`config.mk`:
```
export PLATFORM = asap7
export DESIGN_NAME = instruction_fetch
export DESIGN_NICKNAME = d
export VERILOG_FILES = /design/src/rtl/instruction_fetch.sv
export SDC_FILE = /design/constraint.sdc
export NUM_CORES = 1
export LEC_CHECK = 0
export ABC_AREA = 1
export BUFFER_PORTS_ARGS = -buffer_cell BUFx2_ASAP7_75t_R
export CAP_MARGIN = 20
export CORE_MARGIN = 1.2
export CORE_UTILIZATION = 25
export CORNER = BC
export DETAILED_ROUTE_END_ITERATION = 8
export PLACE_DENSITY = 0.41
export RECOVER_POWER = 100
export REMOVE_ABC_BUFFERS = 1
export SYNTH_ARGS = -nofsm -noshare
export SYNTH_HDL_FRONTEND = slang
export SYNTH_SLANG_ARGS = --single-unit
```
`constraint.sdc`:
```
# times in ps, capacitances in fF
create_clock -name clk -period 518 [get_ports clk]
set_input_delay 103.6 -clock clk [delete_from_list [all_inputs] [get_ports clk]]
set_output_delay 103.6 -clock clk [all_outputs]
set_load 1 [all_outputs]
```
`src/rtl/instruction_fetch.sv`:
```
// Instruction fetch stage: PC register, BOOT/RUN/HALT control and the IF/ID pipeline register.
// The PC drives instruction memory directly; read data is captured into IF/ID on the next edge.
module instruction_fetch #(
  parameter int INS_ADDRESS = 32,
  parameter int INS_W       = 32,
  parameter int RESET_PC    = 0,
  parameter int IMEM_LAST   = 68
) (
  input  logic                   clk,
  input  logic                   reset,
  input  logic                   stall,
  input  logic                   flush,
  input  logic                   redirect_en,
  input  logic [INS_ADDRESS-1:0] redirect_pc,
  output logic [INS_ADDRESS-1:0] imem_address,
  input  logic [INS_W-1:0]       imem_instruction,
  output logic [INS_ADDRESS-1:0] if_id_pc,
  output logic [INS_ADDRESS-1:0] if_id_pc_plus4,
  output logic [INS_W-1:0]       if_id_instruction,
  output logic                   if_id_valid,
  output logic                   halted,
  output logic [31:0]            fetch_count
);

  typedef enum logic [1:0] {BOOT, RUN, HALT} state_t;

  localparam logic [INS_ADDRESS-1:0] RESET_PC_A  = INS_ADDRESS'(RESET_PC);
  localparam logic [INS_ADDRESS-1:0] IMEM_LAST_A = INS_ADDRESS'(IMEM_LAST);
  localparam logic [INS_W-1:0]       NOP         = INS_W'(32'h00000013);

  state_t                   state_q, state_d;
  logic [INS_ADDRESS-1:0]   pc_q, pc_d;
  logic [INS_ADDRESS-1:0]   ifid_pc_q, ifid_pc_d;
  logic [INS_ADDRESS-1:0]   ifid_pc4_q, ifid_pc4_d;
  logic [INS_W-1:0]         ifid_instr_q, ifid_instr_d;
  logic                     ifid_valid_q, ifid_valid_d;
  logic [31:0]              count_q, count_d;

  logic [INS_ADDRESS-1:0]   pc_plus4;
  logic [INS_ADDRESS-1:0]   target_pc;
  logic                     do_bubble;
  logic                     do_latch;

  // Adder width equals the PC width, so the increment wraps silently.
  assign pc_plus4  = pc_q + INS_ADDRESS'(4);
  assign target_pc = redirect_pc & ~INS_ADDRESS'(3);

  always_comb begin
    state_d      = state_q;
    pc_d         = pc_q;
    ifid_pc_d    = ifid_pc_q;
    ifid_pc4_d   = ifid_pc4_q;
    ifid_instr_d = ifid_instr_q;
    ifid_valid_d = ifid_valid_q;
    count_d      = count_q;
    do_bubble    = 1'b0;
    do_latch     = 1'b0;

    case (state_q)
      BOOT: begin
        state_d   = RUN;
        do_bubble = 1'b1;
      end
      RUN: begin
        if (redirect_en) begin
          pc_d      = target_pc;
          do_bubble = 1'b1;
        end else if (pc_q > IMEM_LAST_A) begin
          state_d   = HALT;
          do_bubble = 1'b1;
        end else begin
          if (!stall) pc_d = pc_plus4;
          // Flush wins over stall for IF/ID, while the PC still honours the stall.
          if (flush)       do_bubble = 1'b1;
          else if (!stall) do_latch  = 1'b1;
        end
      end
      HALT: begin
        do_bubble = 1'b1;
        if (redirect_en) begin
          state_d = RUN;
          pc_d    = target_pc;
        end
      end
      default: begin
        state_d   = BOOT;
        do_bubble = 1'b1;
      end
    endcase

    if (do_bubble) begin
      ifid_pc_d    = '0;
      ifid_pc4_d   = '0;
      ifid_instr_d = NOP;
      ifid_valid_d = 1'b0;
    end else if (do_latch) begin
      ifid_pc_d    = pc_q;
      ifid_pc4_d   = pc_plus4;
      ifid_instr_d = imem_instruction;
      ifid_valid_d = 1'b1;
    end

    if (do_latch && (count_q != 32'hFFFF_FFFF)) count_d = count_q + 32'd1;
  end

  always_ff @(posedge clk or posedge reset) begin
    if (reset) begin
      state_q      <= BOOT;
      pc_q         <= RESET_PC_A;
      ifid_pc_q    <= '0;
      ifid_pc4_q   <= '0;
      ifid_instr_q <= NOP;
      ifid_valid_q <= 1'b0;
      count_q      <= '0;
    end else begin
      state_q      <= state_d;
      pc_q         <= pc_d;
      ifid_pc_q    <= ifid_pc_d;
      ifid_pc4_q   <= ifid_pc4_d;
      ifid_instr_q <= ifid_instr_d;
      ifid_valid_q <= ifid_valid_d;
      count_q      <= count_d;
    end
  end

  assign imem_address      = pc_q;
  assign if_id_pc          = ifid_pc_q;
  assign if_id_pc_plus4    = ifid_pc4_q;
  assign if_id_instruction = ifid_instr_q;
  assign if_id_valid       = ifid_valid_q;
  assign halted            = (state_q == HALT);
  assign fetch_count       = count_q;

endmodule

```
Word level (Yosys, flattened, before mapping) --
Cells that the tools add are included.
Word-level totals: bits in registers 163, output and inout port bits 162, logic and storage cells 50
Cells by class: add/sub/neg operators 2, $lt $le $gt $ge 1, eq/ne operators 8, multiplexer cells 26, reductions and logical operators 6
Operators with widths (count):
- $mux W32 | 10
- $pmux W32 S2 | 1
- $add A32 B1 Y32 const B | 1
- $add A32 B3 Y32 const B | 1
- $gt A32 B7 Y1 const B | 1
- $ne A32 B32 Y1 const B | 1
- $mux W1 | 11
- $mux W2 | 3
- $ne A2 B2 Y1 const B | 3
- $ne A3 B3 Y1 const B | 2
- $pmux W2 S3 | 1
- $reduce_and A4 Y1 | 1
- $reduce_bool A2 Y1 | 2
- $reduce_and A3 Y1 | 1
- $eq A2 B1 Y1 const B | 1
- $eq A2 B2 Y1 const B | 1
- $logic_not A2 Y1 | 1
- $logic_and A1 B1 Y1 | 1

Longest topological paths before layout --
Gate-level depths: netlist (run 1).
depth in word-level cells 7, gate-level depth with buffers 12

Worst setup path after synthesis (run 1) --
OpenSTA, ideal clock, no wires.
path type input to register, start in redirect_en, end reg pc_q[4] (netlist: imem_address[4]), library setup time 15.0 ps, arrival time 249.6 ps, slack 253.3 ps, stages on the path 9, buffers on the path 2, cell sequence INVx1 > AND3x1 > AO21x1 > BUFx2 > INVx3 > NAND2x2 > BUFx6f > NAND2x1 > NAND2x1
On the way: cells in the longest elaborated chain, start to end 2, elaborated cells between the ends (all ways) 6, classes of those cells eq/ne: 3; mux: 2; reduce/logical: 1
Ends and longest elaborated chain:
- start: declaration | RTL line 13 | input logic redirect_en,
- $ne A3 B3 Y1 (no source line), or another cell as far along
- $reduce_and A4 Y1 (no source line) / $pmux W32 S2 (equally long branches)
- end signal: assignment | RTL line 117 | pc_q <= pc_d;
- end: declaration | RTL line 32 | logic [INS_ADDRESS-1:0] pc_q, pc_d;
Several ways; a longest one is shown, not always the timed one. A chain may end at the register's enable or synchronous reset.

Worst setup path in the final report (run 1) --
start reg pc_q[14] (netlist: imem_address[14]), end reg ifid_instr_q[25] (netlist: if_id_instruction[25])
On the way: cells in the longest elaborated chain, start to end 5, elaborated cells between the ends (all ways) 9, classes of those cells order compare: 1; mux: 7; reduce/logical: 1
Ends and longest elaborated chain:
- $gt A32 B7 Y1 * | RTL line 68 | end else if (pc_q > IMEM_LAST_A) begin
- $mux W1 | RTL line 68
- $mux W1 | RTL line 65 | if (redirect_en) begin
- $mux W1 | RTL line 59 | case (state_q)
- $mux W32 / $reduce_bool A2 Y1 (equally long branches)
- end signal: assignment | RTL line 120 | ifid_instr_q <= ifid_instr_d;
- end: declaration | RTL line 35 | logic [INS_W-1:0] ifid_instr_q, ifid_instr_d;
Mark *: on every way between the ends. The rest lies on a longest branch, timed or not.

==> results of run 1 <==
-- routing by layer --
metal  global-route usage [%]  vias up  routed length [um]
M6                          0        0                   0
M7                          0        -                   0
M1                          -     3120                   -
M5                       2.08        0                 175
M2                       13.3     4387                1190
M4                       2.43      152                 198
M3                       12.1      334                1400
-- sequential cells by signal, indices dropped and copies added, names as in the netlist --
| signal | count |
|---|---|
| if_id_pc_plus4 | 5 |
| if_id_valid | 1 |
| if_id_instruction | 32 |
| imem_address | 30 |
| state_q | 2 |
| fetch_count | 32 |
| if_id_pc | 5 |
-- worst register-to-register path, stage delays in order (launching register included) --
cell and delay, ps:
DFFASRHQNx1 59, INVx1 32, NOR3x1 19, NAND2x1 14, NOR3x1 13, NAND3x1 24
NOR2x1 134, NAND2x1 71, OAI21x1 14
-- stage by stage --
| step | setup slack (ps) | power, W | hold WS (ps) | instances |
|---|---|---|---|---|
| final | 132 | 0.00115 | 38.2 | 1353 |
| after global routing | 108 | 0.00121 | 38.9 | 1353 |
| after CTS | 207 | 0.00118 | 38.4 | 1353 |
| after detailed placement | 156 | 0.000950 | 38.1 | 1337 |
| after global placement | 157 | 0.000951 | 37.9 | 1337 |
| after floorplan | 133 | 0.000822 | 36.9 | 998 |
-- layout by cell type, fill, tap and decap left out --
master / instances
CKINVDCx5p33: 2
AOI22x1: 3
INVx4: 2
AND3x1: 12
OR3x1: 2
AOI21x1: 22
OA21x2: 2
OR4x1: 2
NOR2x2: 13
DFFASRHQNx1: 107
NOR3x1: 8
AO21x1: 17
INVx3: 3
AND2x2: 30
BUFx2: 179
INVx2: 2
OAI21x1: 63
CKINVDCx6p67: 1
NOR2x1: 97
AND4x1: 4
INVx1: 134
TIEHIx1: 107
NAND2x1: 202
NAND3x1: 59
TIELOx1: 56
INVx5: 1
NAND2x2: 13
BUFx8: 9
XOR2x2: 39
OAI22x1: 2
-- report_power, final --
part | leakage, nW | switching (W) | internal, W
clock | 1.93 | 0.000132 | 0.0000900
sequential | 11.2 | 0.0000894 | 0.000274
combinational | 55.5 | 0.000354 | 0.000214
-- worst max-delay path by stage --
stage	startpoint	to	slack [ps]	cells after the start
final	imem_address[14]$_DFFE_PP0P_	if_id_instruction[25]$_DFFE_PP0P_	132	8
after CTS	redirect_en	imem_address[17]$_DFFE_PP0P_	207	9
after global routing	imem_address[14]$_DFFE_PP0P_	if_id_instruction[19]$_DFFE_PP0P_	108	8
after detailed placement	redirect_en	imem_address[18]$_DFFE_PP0P_	156	9
after floorplan	reset	if_id_instruction[0]$_DFFE_PP1P_	133	1
after global placement	redirect_en	imem_address[18]$_DFFE_PP0P_	157	9
-- area by class of cell --
cell class,count,area (sq um),area share (%)
inverters,138,6.12,4.43
well taps,160,4.67,3.38
tie cells,163,7.13,5.16
flip-flops and latches,107,40.6,29.4
clock buffers,9,1.57,1.14
multi-input cells,590,63.7,46.1
clock inverters,7,1.34,0.971
repair buffers,179,13.0,9.44
-- kinds of logic after synthesis --
| group | after synthesis |
|---|---|
| compound gates | 109 |
| other cells | 2 |
| buf+inv | 238 |
| xor+xnor | 39 |
| simple gates | 442 |
| flops | 107 |
==> results.cfg, run 1 <==
[cells_and_area]
area_delta_synth_final_pct = 15.7
layout-drive-gt1-share_pct = 24.8
finalInstanceArea_sq_um = 138
postLayoutCoreUtil_pct = 29.4
fillCellCount = 2349
antenna_cells = 0
nets = 1257

[yosys]
ys_top_cells_by_area = DFFASRHQNx1 34%, NAND2x1 15%, NAND3x1 7.7%
async_reset_ff_share_pct = 100
ys_types = 31
ys_seq_elements = 107
synth_comb_area_leader = simple AND/OR/NAND/NOR gates
synth.avg_cell_area_sq_um = 0.127
syn-cell-area_sq_um = 119
ys_seq_area_share_pct = 34.0
yosysMostFrequentCell = NAND2x1
synth_simple_gate_area_share_pct = 38.1
synthTopCellsByCount = 202 x NAND2x1, 126 x INVx1, 107 x DFFASRHQNx1
synthFlopType = DFFASRHQNx1
syn_inst = 937
synth_xor_area_share_pct = 5.24
synthDominantCellAreaShare_pct = 34.0
synthAdderAreaFrac_pct = 0
yosysTopAreaCell = DFFASRHQNx1
synth-compound-area-share_pct = 10.3
yosysWarnings = 1

[critical_path]
worstSetupPathType = flip-flop to flip-flop
crit_buf_inv = 1
r2r_slack_ps = 132
critical-path-top-delay-family = simple AND/OR/NAND/NOR gates
cp_cell_sequence = INVx1, NOR3x1, NAND2x1, NOR3x1, NAND3x1, NOR2x1, NAND2x1, OAI21x1
r2r_start = imem_address[14]$_DFFE_PP0P_
critPathArrivalTime_ps = 425
cpMaxStageDelayCell = NOR2x1
reg2reg_to = if_id_instruction[25]$_DFFE_PP0P_
cp_max_fo = 43
crit_required_ps = 557
rr_worst_depth = 8
slowest_delay_ps = 134
crit_path_start_kind = flip-flop
endpoint_kind = flip-flop

[sta]
tightestPinTransition_ps = 415
finalMaxSlewViolations = 104
relSlewSlack_pct = -29.7
skew_ps = 3.97
hold_viol = 0
max_clock_freq_mhz = 2590
final-setup-viol-count = 0
min_period_over_period_pct = 74.6
fin_tns_setup_ps = 0
rsz0062_at_grt = false
period_needed_ps = 386

[route]
route.detailed.drc = 0
drt_first_iter_violations = 101
drtAntennaViolNets = 0
firstDrtPassIters = 3
drt-total-wl_mm = 2.96
avgRoutedWirePerCell_um = 2.19
viasPerCell = 5.91
vias = 7993

[global_route]
grt_overflow_total = 0
grt_max_degree = 60
grt_pass1_wl_mm = 4.45
grt_pass1_vias = 7738
grt_usage_pct = 6.10

[pwr]
vdd_drop_max_mv = 2.31
powerDensity_nw_per_um2 = 8350
cellLeakagePower_nw = 68.6

[clock_tree]
cts.clk_slew.worst_paths_ps = 18
insertion_delay_ps = 47
cts_setup_buffers = 0
clock-sinks = 107
cts.path.max_buffers = 2
tritoncts = built
ctsHoldBuffers = 0
ctsRootBufferMaster = BUFx8
cts-htree-levels = 3
numCtsBuffers = 9
cts_resized = 0

[min_path]
hold_path_depth = 1
holdCritStartpoint = if_id_instruction[31]$_DFFE_PP0P_
hold_end = if_id_instruction[31]$_DFFE_PP0P_
hp-class = flip-flop to flip-flop

[die]
die_x_um = 24.3
die_h_um = 24.3
rows = 80
core_area_sq_um = 470
io_pins = 231
start_util_pct = 25.4
die_area_sq_um = 588

[placed_design]
place_area_sq_um = 136
port_buffers = 172
place_hpwl_mm = 2.24
place_congestion = 0.532

[run_status]
violations = capacitance limit, slew limit
status = complete, but fails checks

[job]
cap_violations = 2
No activity file was read; power rests on OpenSTA's default activity.
==> inputs of run 2 (changes only) <==
--- a/config.mk
+++ b/config.mk
@@ -12,7 +12,7 @@
 export CORE_UTILIZATION = 25
 export CORNER = BC
 export DETAILED_ROUTE_END_ITERATION = 8
-export PLACE_DENSITY = 0.41
+export PLACE_DENSITY = 0.43
 export RECOVER_POWER = 100
 export REMOVE_ABC_BUFFERS = 1
 export SYNTH_ARGS = -nofsm -noshare
==> constraint.sdc (replaced) <==
# times in ps, capacitances in fF
create_clock -name clk -period 310 [get_ports clk]
set_input_delay 62 -clock clk [delete_from_list [all_inputs] [get_ports clk]]
set_output_delay 62 -clock clk [all_outputs]
set_load 1 [all_outputs]
==> run 2 against run 1 <==
The run now ends clean; sequential power up 66%; maximum frequency rose by 38%; worst hold slack lost 12 ps; global-route usage rose by 0.068 points; cell area rose by 0.96%; total power is 67% higher; final cell count grew 0.89%; die area is the same; combinational power up 70%; routed wire length shrank 0.10%; via count is 2.2% higher; largest power group unchanged.
==> results.cfg, run 2 (synthesized netlist as in run 1, its figures left out) <==
[cells_and_area]
final_common_cell = NAND2x1
postLayoutCoreUtil_pct = 29.7
nets = 1270
layout-drive-gt1-share_pct = 25.6
area_delta_synth_final_pct = 16.8
mostFrequentLayoutCells = 203 x NAND2x1, 180 x BUFx2, 134 x INVx1
antenna_cells = 0

[run_status]
status = finished clean

[global_route]
grt_pass1_vias = 7973
grt_usage_pct = 6.17
grt_max_degree = 40
grt_pass1_wl_mm = 4.51
grt_overflow_total = 0

[clock_tree]
insertion_delay_ps = 46
cts_resized = 0
cts.path.max_buffers = 2
clock-sinks = 107
ctsRootBufferMaster = BUFx8
tritoncts = built
numCtsBuffers = 9
cts_setup_buffers = 0
ctsHoldBuffers = 0
cts-htree-levels = 3
cts.clk_slew.worst_paths_ps = 16

[critical_path]
cp_max_fo = 27
slowest_delay_ps = 68
crit_path_frequent_cell = NAND2x1
worstSetupPathType = flip-flop to flip-flop
crit_buf_inv = 1
critPathArrivalTime_ps = 321
cp_cell_sequence = NAND2x2, NOR2x2, NAND2x1, NOR2x1, AOI21x1, OAI21x1, BUFx2, NAND3x1, NAND2x1
critical-path-top-delay-family = simple AND/OR/NAND/NOR gates
endpoint_kind = flip-flop
cpMaxStageDelayCell = DFFASRHQNx1
crit_required_ps = 351
crit_path_start_kind = flip-flop

[die]
core_area_sq_um = 470
die_h_um = 24.3
start_util_pct = 25.4
io_pins = 231
rows = 80
die_x_um = 24.3
die_area_sq_um = 588

[sta]
tightestPinTransition_ps = 219
min_period_over_period_pct = 90.0
setup_slack_ps = 30.9
relSlewSlack_pct = 31.6
skew_ps = 3.38
rsz0062_at_grt = false
hold_viol = 0
holdWs_ps = 26.3
fin_tns_setup_ps = 0
period_needed_ps = 279
finalMaxSlewViolations = 0
max_clock_freq_mhz = 3580
final-setup-viol-count = 0

[pwr]
powerDensity_nw_per_um2 = 13800
vdd_drop_max_mv = 5.58
cellLeakagePower_nw = 70.9

[route]
viasPerCell = 5.98
drtAntennaViolNets = 0
route.detailed.drc = 0
drt_first_iter_violations = 114
firstDrtPassIters = 4
vias = 8168
drt-total-wl_mm = 2.96
avgRoutedWirePerCell_um = 2.17

[job]
cap_violations = 0

[min_path]
hp-class = input pin to flip-flop

[placed_design]
place_congestion = 0.524
place_hpwl_mm = 2.29
port_buffers = 172
preCtsSetupSlack_ps = 39.2
[run 2: changes by cell type in the layout (fill, tap and decap cells not counted), sizes merged]
| cell | previous run | this run |
|---|---|---|
| BUF | 188 | 201 |
| CKINVDC | 3 | 2 |
[run 2: power by group]
group / internal, W / leakage [nW] / switching, W
clock network: 0.000147 / 1.82 / 0.000208
logic: 0.000368 / 57.9 / 0.000602
registers: 0.000458 / 11.2 / 0.000143
total: 0.000973 / 70.9 / 0.000953
[run 2: per-layer routing]
| metal | GRT usage, % | wire length, um |
|---|---|---|
| M2 | 13.4 | 1180 |
| M4 | 2.41 | 192 |
| M6 | 0 | 0 |
| M5 | 2.22 | 182 |
| M3 | 12.2 | 1400 |
| M7 | 0 | 0 |
[run 2: final timing paths]
path	from	endpoint	slack, ps	cells after the start
worst max-delay path	imem_address[16]$_DFFE_PP0P_	imem_address[2]$_DFFE_PP0P_	31	9
worst min-delay path	imem_instruction[4]	if_id_instruction[4]$_DFFE_PP1P_	26	3
worst max register to register	imem_address[16]$_DFFE_PP0P_	imem_address[2]$_DFFE_PP0P_	31	9
worst min register to register	if_id_pc_plus4[6]$_DFFE_PP0P_	if_id_pc_plus4[6]$_DFFE_PP0P_	38	1
max in group asynchronous	reset	if_id_instruction[7]$_DFFE_PP0P_	121	3
min in group asynchronous	reset	fetch_count[25]$_DFFE_PP0P_	62	2
[run 2: cell type report]
class,instances,area (sq um)
multi-input cells,590,63.8
well taps,160,4.67
clock inverters,6,1.01
tie cells,163,7.13
repair buffers,192,14.6
flip-flops and latches,107,40.6
inverters,138,6.12
clock buffers,9,1.57
fillers,2338,331
[run 2: per-stage QoR]
step | instance area (sq um) | power (W) | cells
after floorplan | 118 | 0.00137 | 998
after global placement | 138 | 0.00160 | 1350
after detailed placement | 138 | 0.00160 | 1350
after CTS | 140 | 0.00196 | 1365
after global routing | 140 | 0.00202 | 1365
final | 140 | 0.00193 | 1365
[run 2: worst register-to-register path: stages, from the launching register on]
cell,delay (ps)
DFFASRHQNx1,68
NAND2x2,23
NOR2x2,11
NAND2x1,11
NOR2x1,13
AOI21x1,16
OAI21x1,15
BUFx2,63
NAND3x1,47
NAND2x1,8
==> inputs of run 3 (changes only) <==
--- a/config.mk
+++ b/config.mk
@@ -8,7 +8,7 @@
 export ABC_AREA = 1
 export BUFFER_PORTS_ARGS = -buffer_cell BUFx2_ASAP7_75t_R
 export CAP_MARGIN = 20
-export CORE_MARGIN = 1.2
+export CORE_MARGIN = 2
 export CORE_UTILIZATION = 25
 export CORNER = BC
 export DETAILED_ROUTE_END_ITERATION = 8
==> run 3 against run 2 <==
Maximum frequency down 0.38%; sequential share of layout area fell by 0.091 points; utilization increased by 0.093 points; routed wire length increased by 5.5%; sequential cell count stayed put; cell area is 0.31% higher; critical path type unchanged; clock power grew 5%; worst hold slack improved by 0.20 ps; non-clock buffer count up 1.
==> results.cfg, run 3 (synthesized netlist as in run 1, its figures left out) <==
[run_status]
status = finished clean

[sta]
min_period_over_period_pct = 90.4
max_clock_freq_mhz = 3570
holdWs_ps = 26.5
final-setup-viol-count = 0
rsz0062_at_grt = false
hold_viol = 0
period_needed_ps = 280
setup_slack_ps = 29.9
relSlewSlack_pct = 11.4
skew_ps = 4.26
tightestPinTransition_ps = 284
finalMaxSlewViolations = 0

[placed_design]
dp_cells = 1351
port_buffers = 172
place_congestion = 0.536
preCtsSetupSlack_ps = 39.6
place_hpwl_mm = 2.49

[route]
wl_m4_um = 278
avgRoutedWirePerCell_um = 2.28
wl_m2_mm = 1.21
firstDrtPassIters = 3
viasPerCell = 5.92
route.detailed.drc = 0
vias = 8094
drt_first_iter_violations = 128
drtAntennaViolNets = 0
drt-total-wl_mm = 3.12
wl_m3_mm = 1.45

[die]
core_area_sq_um = 470
rows = 80
die_x_um = 25.9
die_h_um = 25.9
start_util_pct = 25.4
io_pins = 231
die_area_sq_um = 669

[critical_path]
worstSetupPathType = flip-flop to flip-flop
crit_path_start_kind = flip-flop
critPathArrivalTime_ps = 322
cp_max_fo = 27
cp_cell_sequence = NAND2x2, NOR2x1, NAND2x1, NOR2x1, AOI21x1, OAI21x1, BUFx2, NAND3x1, NAND2x1
crit_buf_inv = 1
crit_required_ps = 352
slowest_delay_ps = 69
critical-path-top-delay-family = simple AND/OR/NAND/NOR gates
cpMaxStageDelayCell = DFFASRHQNx1
endpoint_kind = flip-flop

[clock_tree]
cts.clk_slew.worst_paths_ps = 17
clock-sinks = 107
ctsHoldBuffers = 0
tritoncts = built
cts.path.max_buffers = 2
cts_resized = 0
numCtsBuffers = 9
ctsRootBufferMaster = BUFx8
cts_setup_buffers = 0
cts-htree-levels = 3
insertion_delay_ps = 47

[job]
cap_violations = 0

[global_route]
grt_usage_pct = 5.59
top_usage_layer = M2
grt_pass1_vias = 7597
grtUsagem4_pct = 3.00
grt_pass1_wl_mm = 4.63
grt_max_degree = 39
grtUsagem3_pct = 10.8
grt_overflow_total = 0
grt_use_m2_pct = 11.8

[cells_and_area]
postLayoutCoreUtil_pct = 29.8
instances_no_fill = 1367
area_delta_synth_final_pct = 17.2
layout-drive-gt1-share_pct = 25.4
final_common_cell = NAND2x1
mostFrequentLayoutCells = 204 x NAND2x1, 181 x BUFx2, 134 x INVx1
fillCellCount = 2359
nets = 1271
antenna_cells = 0

[pwr]
power.share.sequential_pct = 31.1
switching_power_w = 0.000959
vdd_drop_max_mv = 4.77
comb_power_share_pct = 49.7
powerDensity_nw_per_um2 = 13800
power.share.clock_pct = 19.2
p_int_w = 0.000975
cellLeakagePower_nw = 71.0
swShare_pct = 49.6

[min_path]
hp-class = input pin to flip-flop
## run 3: changes by cell type in the layout (fill, tap and decap cells not counted)
cell,change
BUFx2,+1
BUFx3,+2
BUFx6f,-1
CKINVDCx5p33,+1
CKINVDCx6p67,+1
INVx3,-1
INVx4,-1
NAND2x1,+1
NAND2x2,-1
NOR2x1,+2
NOR2x2,-2
## run 3: power groups by stage
stage          Clock, W  Combinational (W)  Sequential [W]
2_1_floorplan         0           0.000773        0.000600
3_3_place_gp          0           0.000983        0.000617
3_5_place_dp          0           0.000985        0.000617
4_1_cts        0.000385           0.000988        0.000608
5_1_grt        0.000401            0.00102        0.000611
6_report       0.000372           0.000961        0.000601
## run 3: layer usage
metal / vias to the layer above / part of all wire (%)
M1: 3147 / -
M2: 4424 / 39
M3: 366 / 47
M4: 157 / 8.9
M5: 0 / 5.7
M6: 0 / 0
M7: - / 0
## run 3: path summary, 6_finish.rpt
kind / from / to / slack [ps] / depth (start not counted)
max in group asynchronous: reset / imem_address[30]$_DFFE_PP0P_ / 106 / 3
setup reg to reg: imem_address[16]$_DFFE_PP0P_ / imem_address[3]$_DFFE_PP0P_ / 30 / 9
hold / removal: imem_instruction[1] / if_id_instruction[1]$_DFFE_PP1P_ / 26 / 3
setup / recovery: imem_address[16]$_DFFE_PP0P_ / imem_address[3]$_DFFE_PP0P_ / 30 / 9
hold reg to reg: if_id_instruction[17]$_DFFE_PP0P_ / if_id_instruction[17]$_DFFE_PP0P_ / 38 / 1
min in group asynchronous: reset / if_id_instruction[26]$_DFFE_PP0P_ / 78 / 2
## run 3: stage by stage
step	TNS [ps]	total power [W]	instance area, sq um
6_report	0	0.00193	140
5_1_grt	0	0.00203	140
4_1_cts	0	0.00198	141
3_5_place_dp	0	0.00160	138
3_3_place_gp	0	0.00160	138
2_1_floorplan	-2009	0.00137	118
## run 3: layout make-up
type | instances | area, sq um | share of cell area [%]
inverter | 138 | 6.12 | 4.38
clock buffer | 10 | 1.65 | 1.18
multi-input combinational | 590 | 63.6 | 45.5
sequential | 107 | 40.6 | 29.0
tap | 160 | 4.67 | 3.33
clock inverter | 6 | 1.52 | 1.08
timing repair buffer | 193 | 14.7 | 10.5
tie | 163 | 7.13 | 5.09
## run 3: worst register-to-register path: stages (launching register included)
cell         delay (ps)
DFFASRHQNx1          69
NAND2x2              20
NOR2x1               14
NAND2x1              13
NOR2x1               14
AOI21x1              17
OAI21x1              14
BUFx2                63
NAND3x1              44
NAND2x1               8
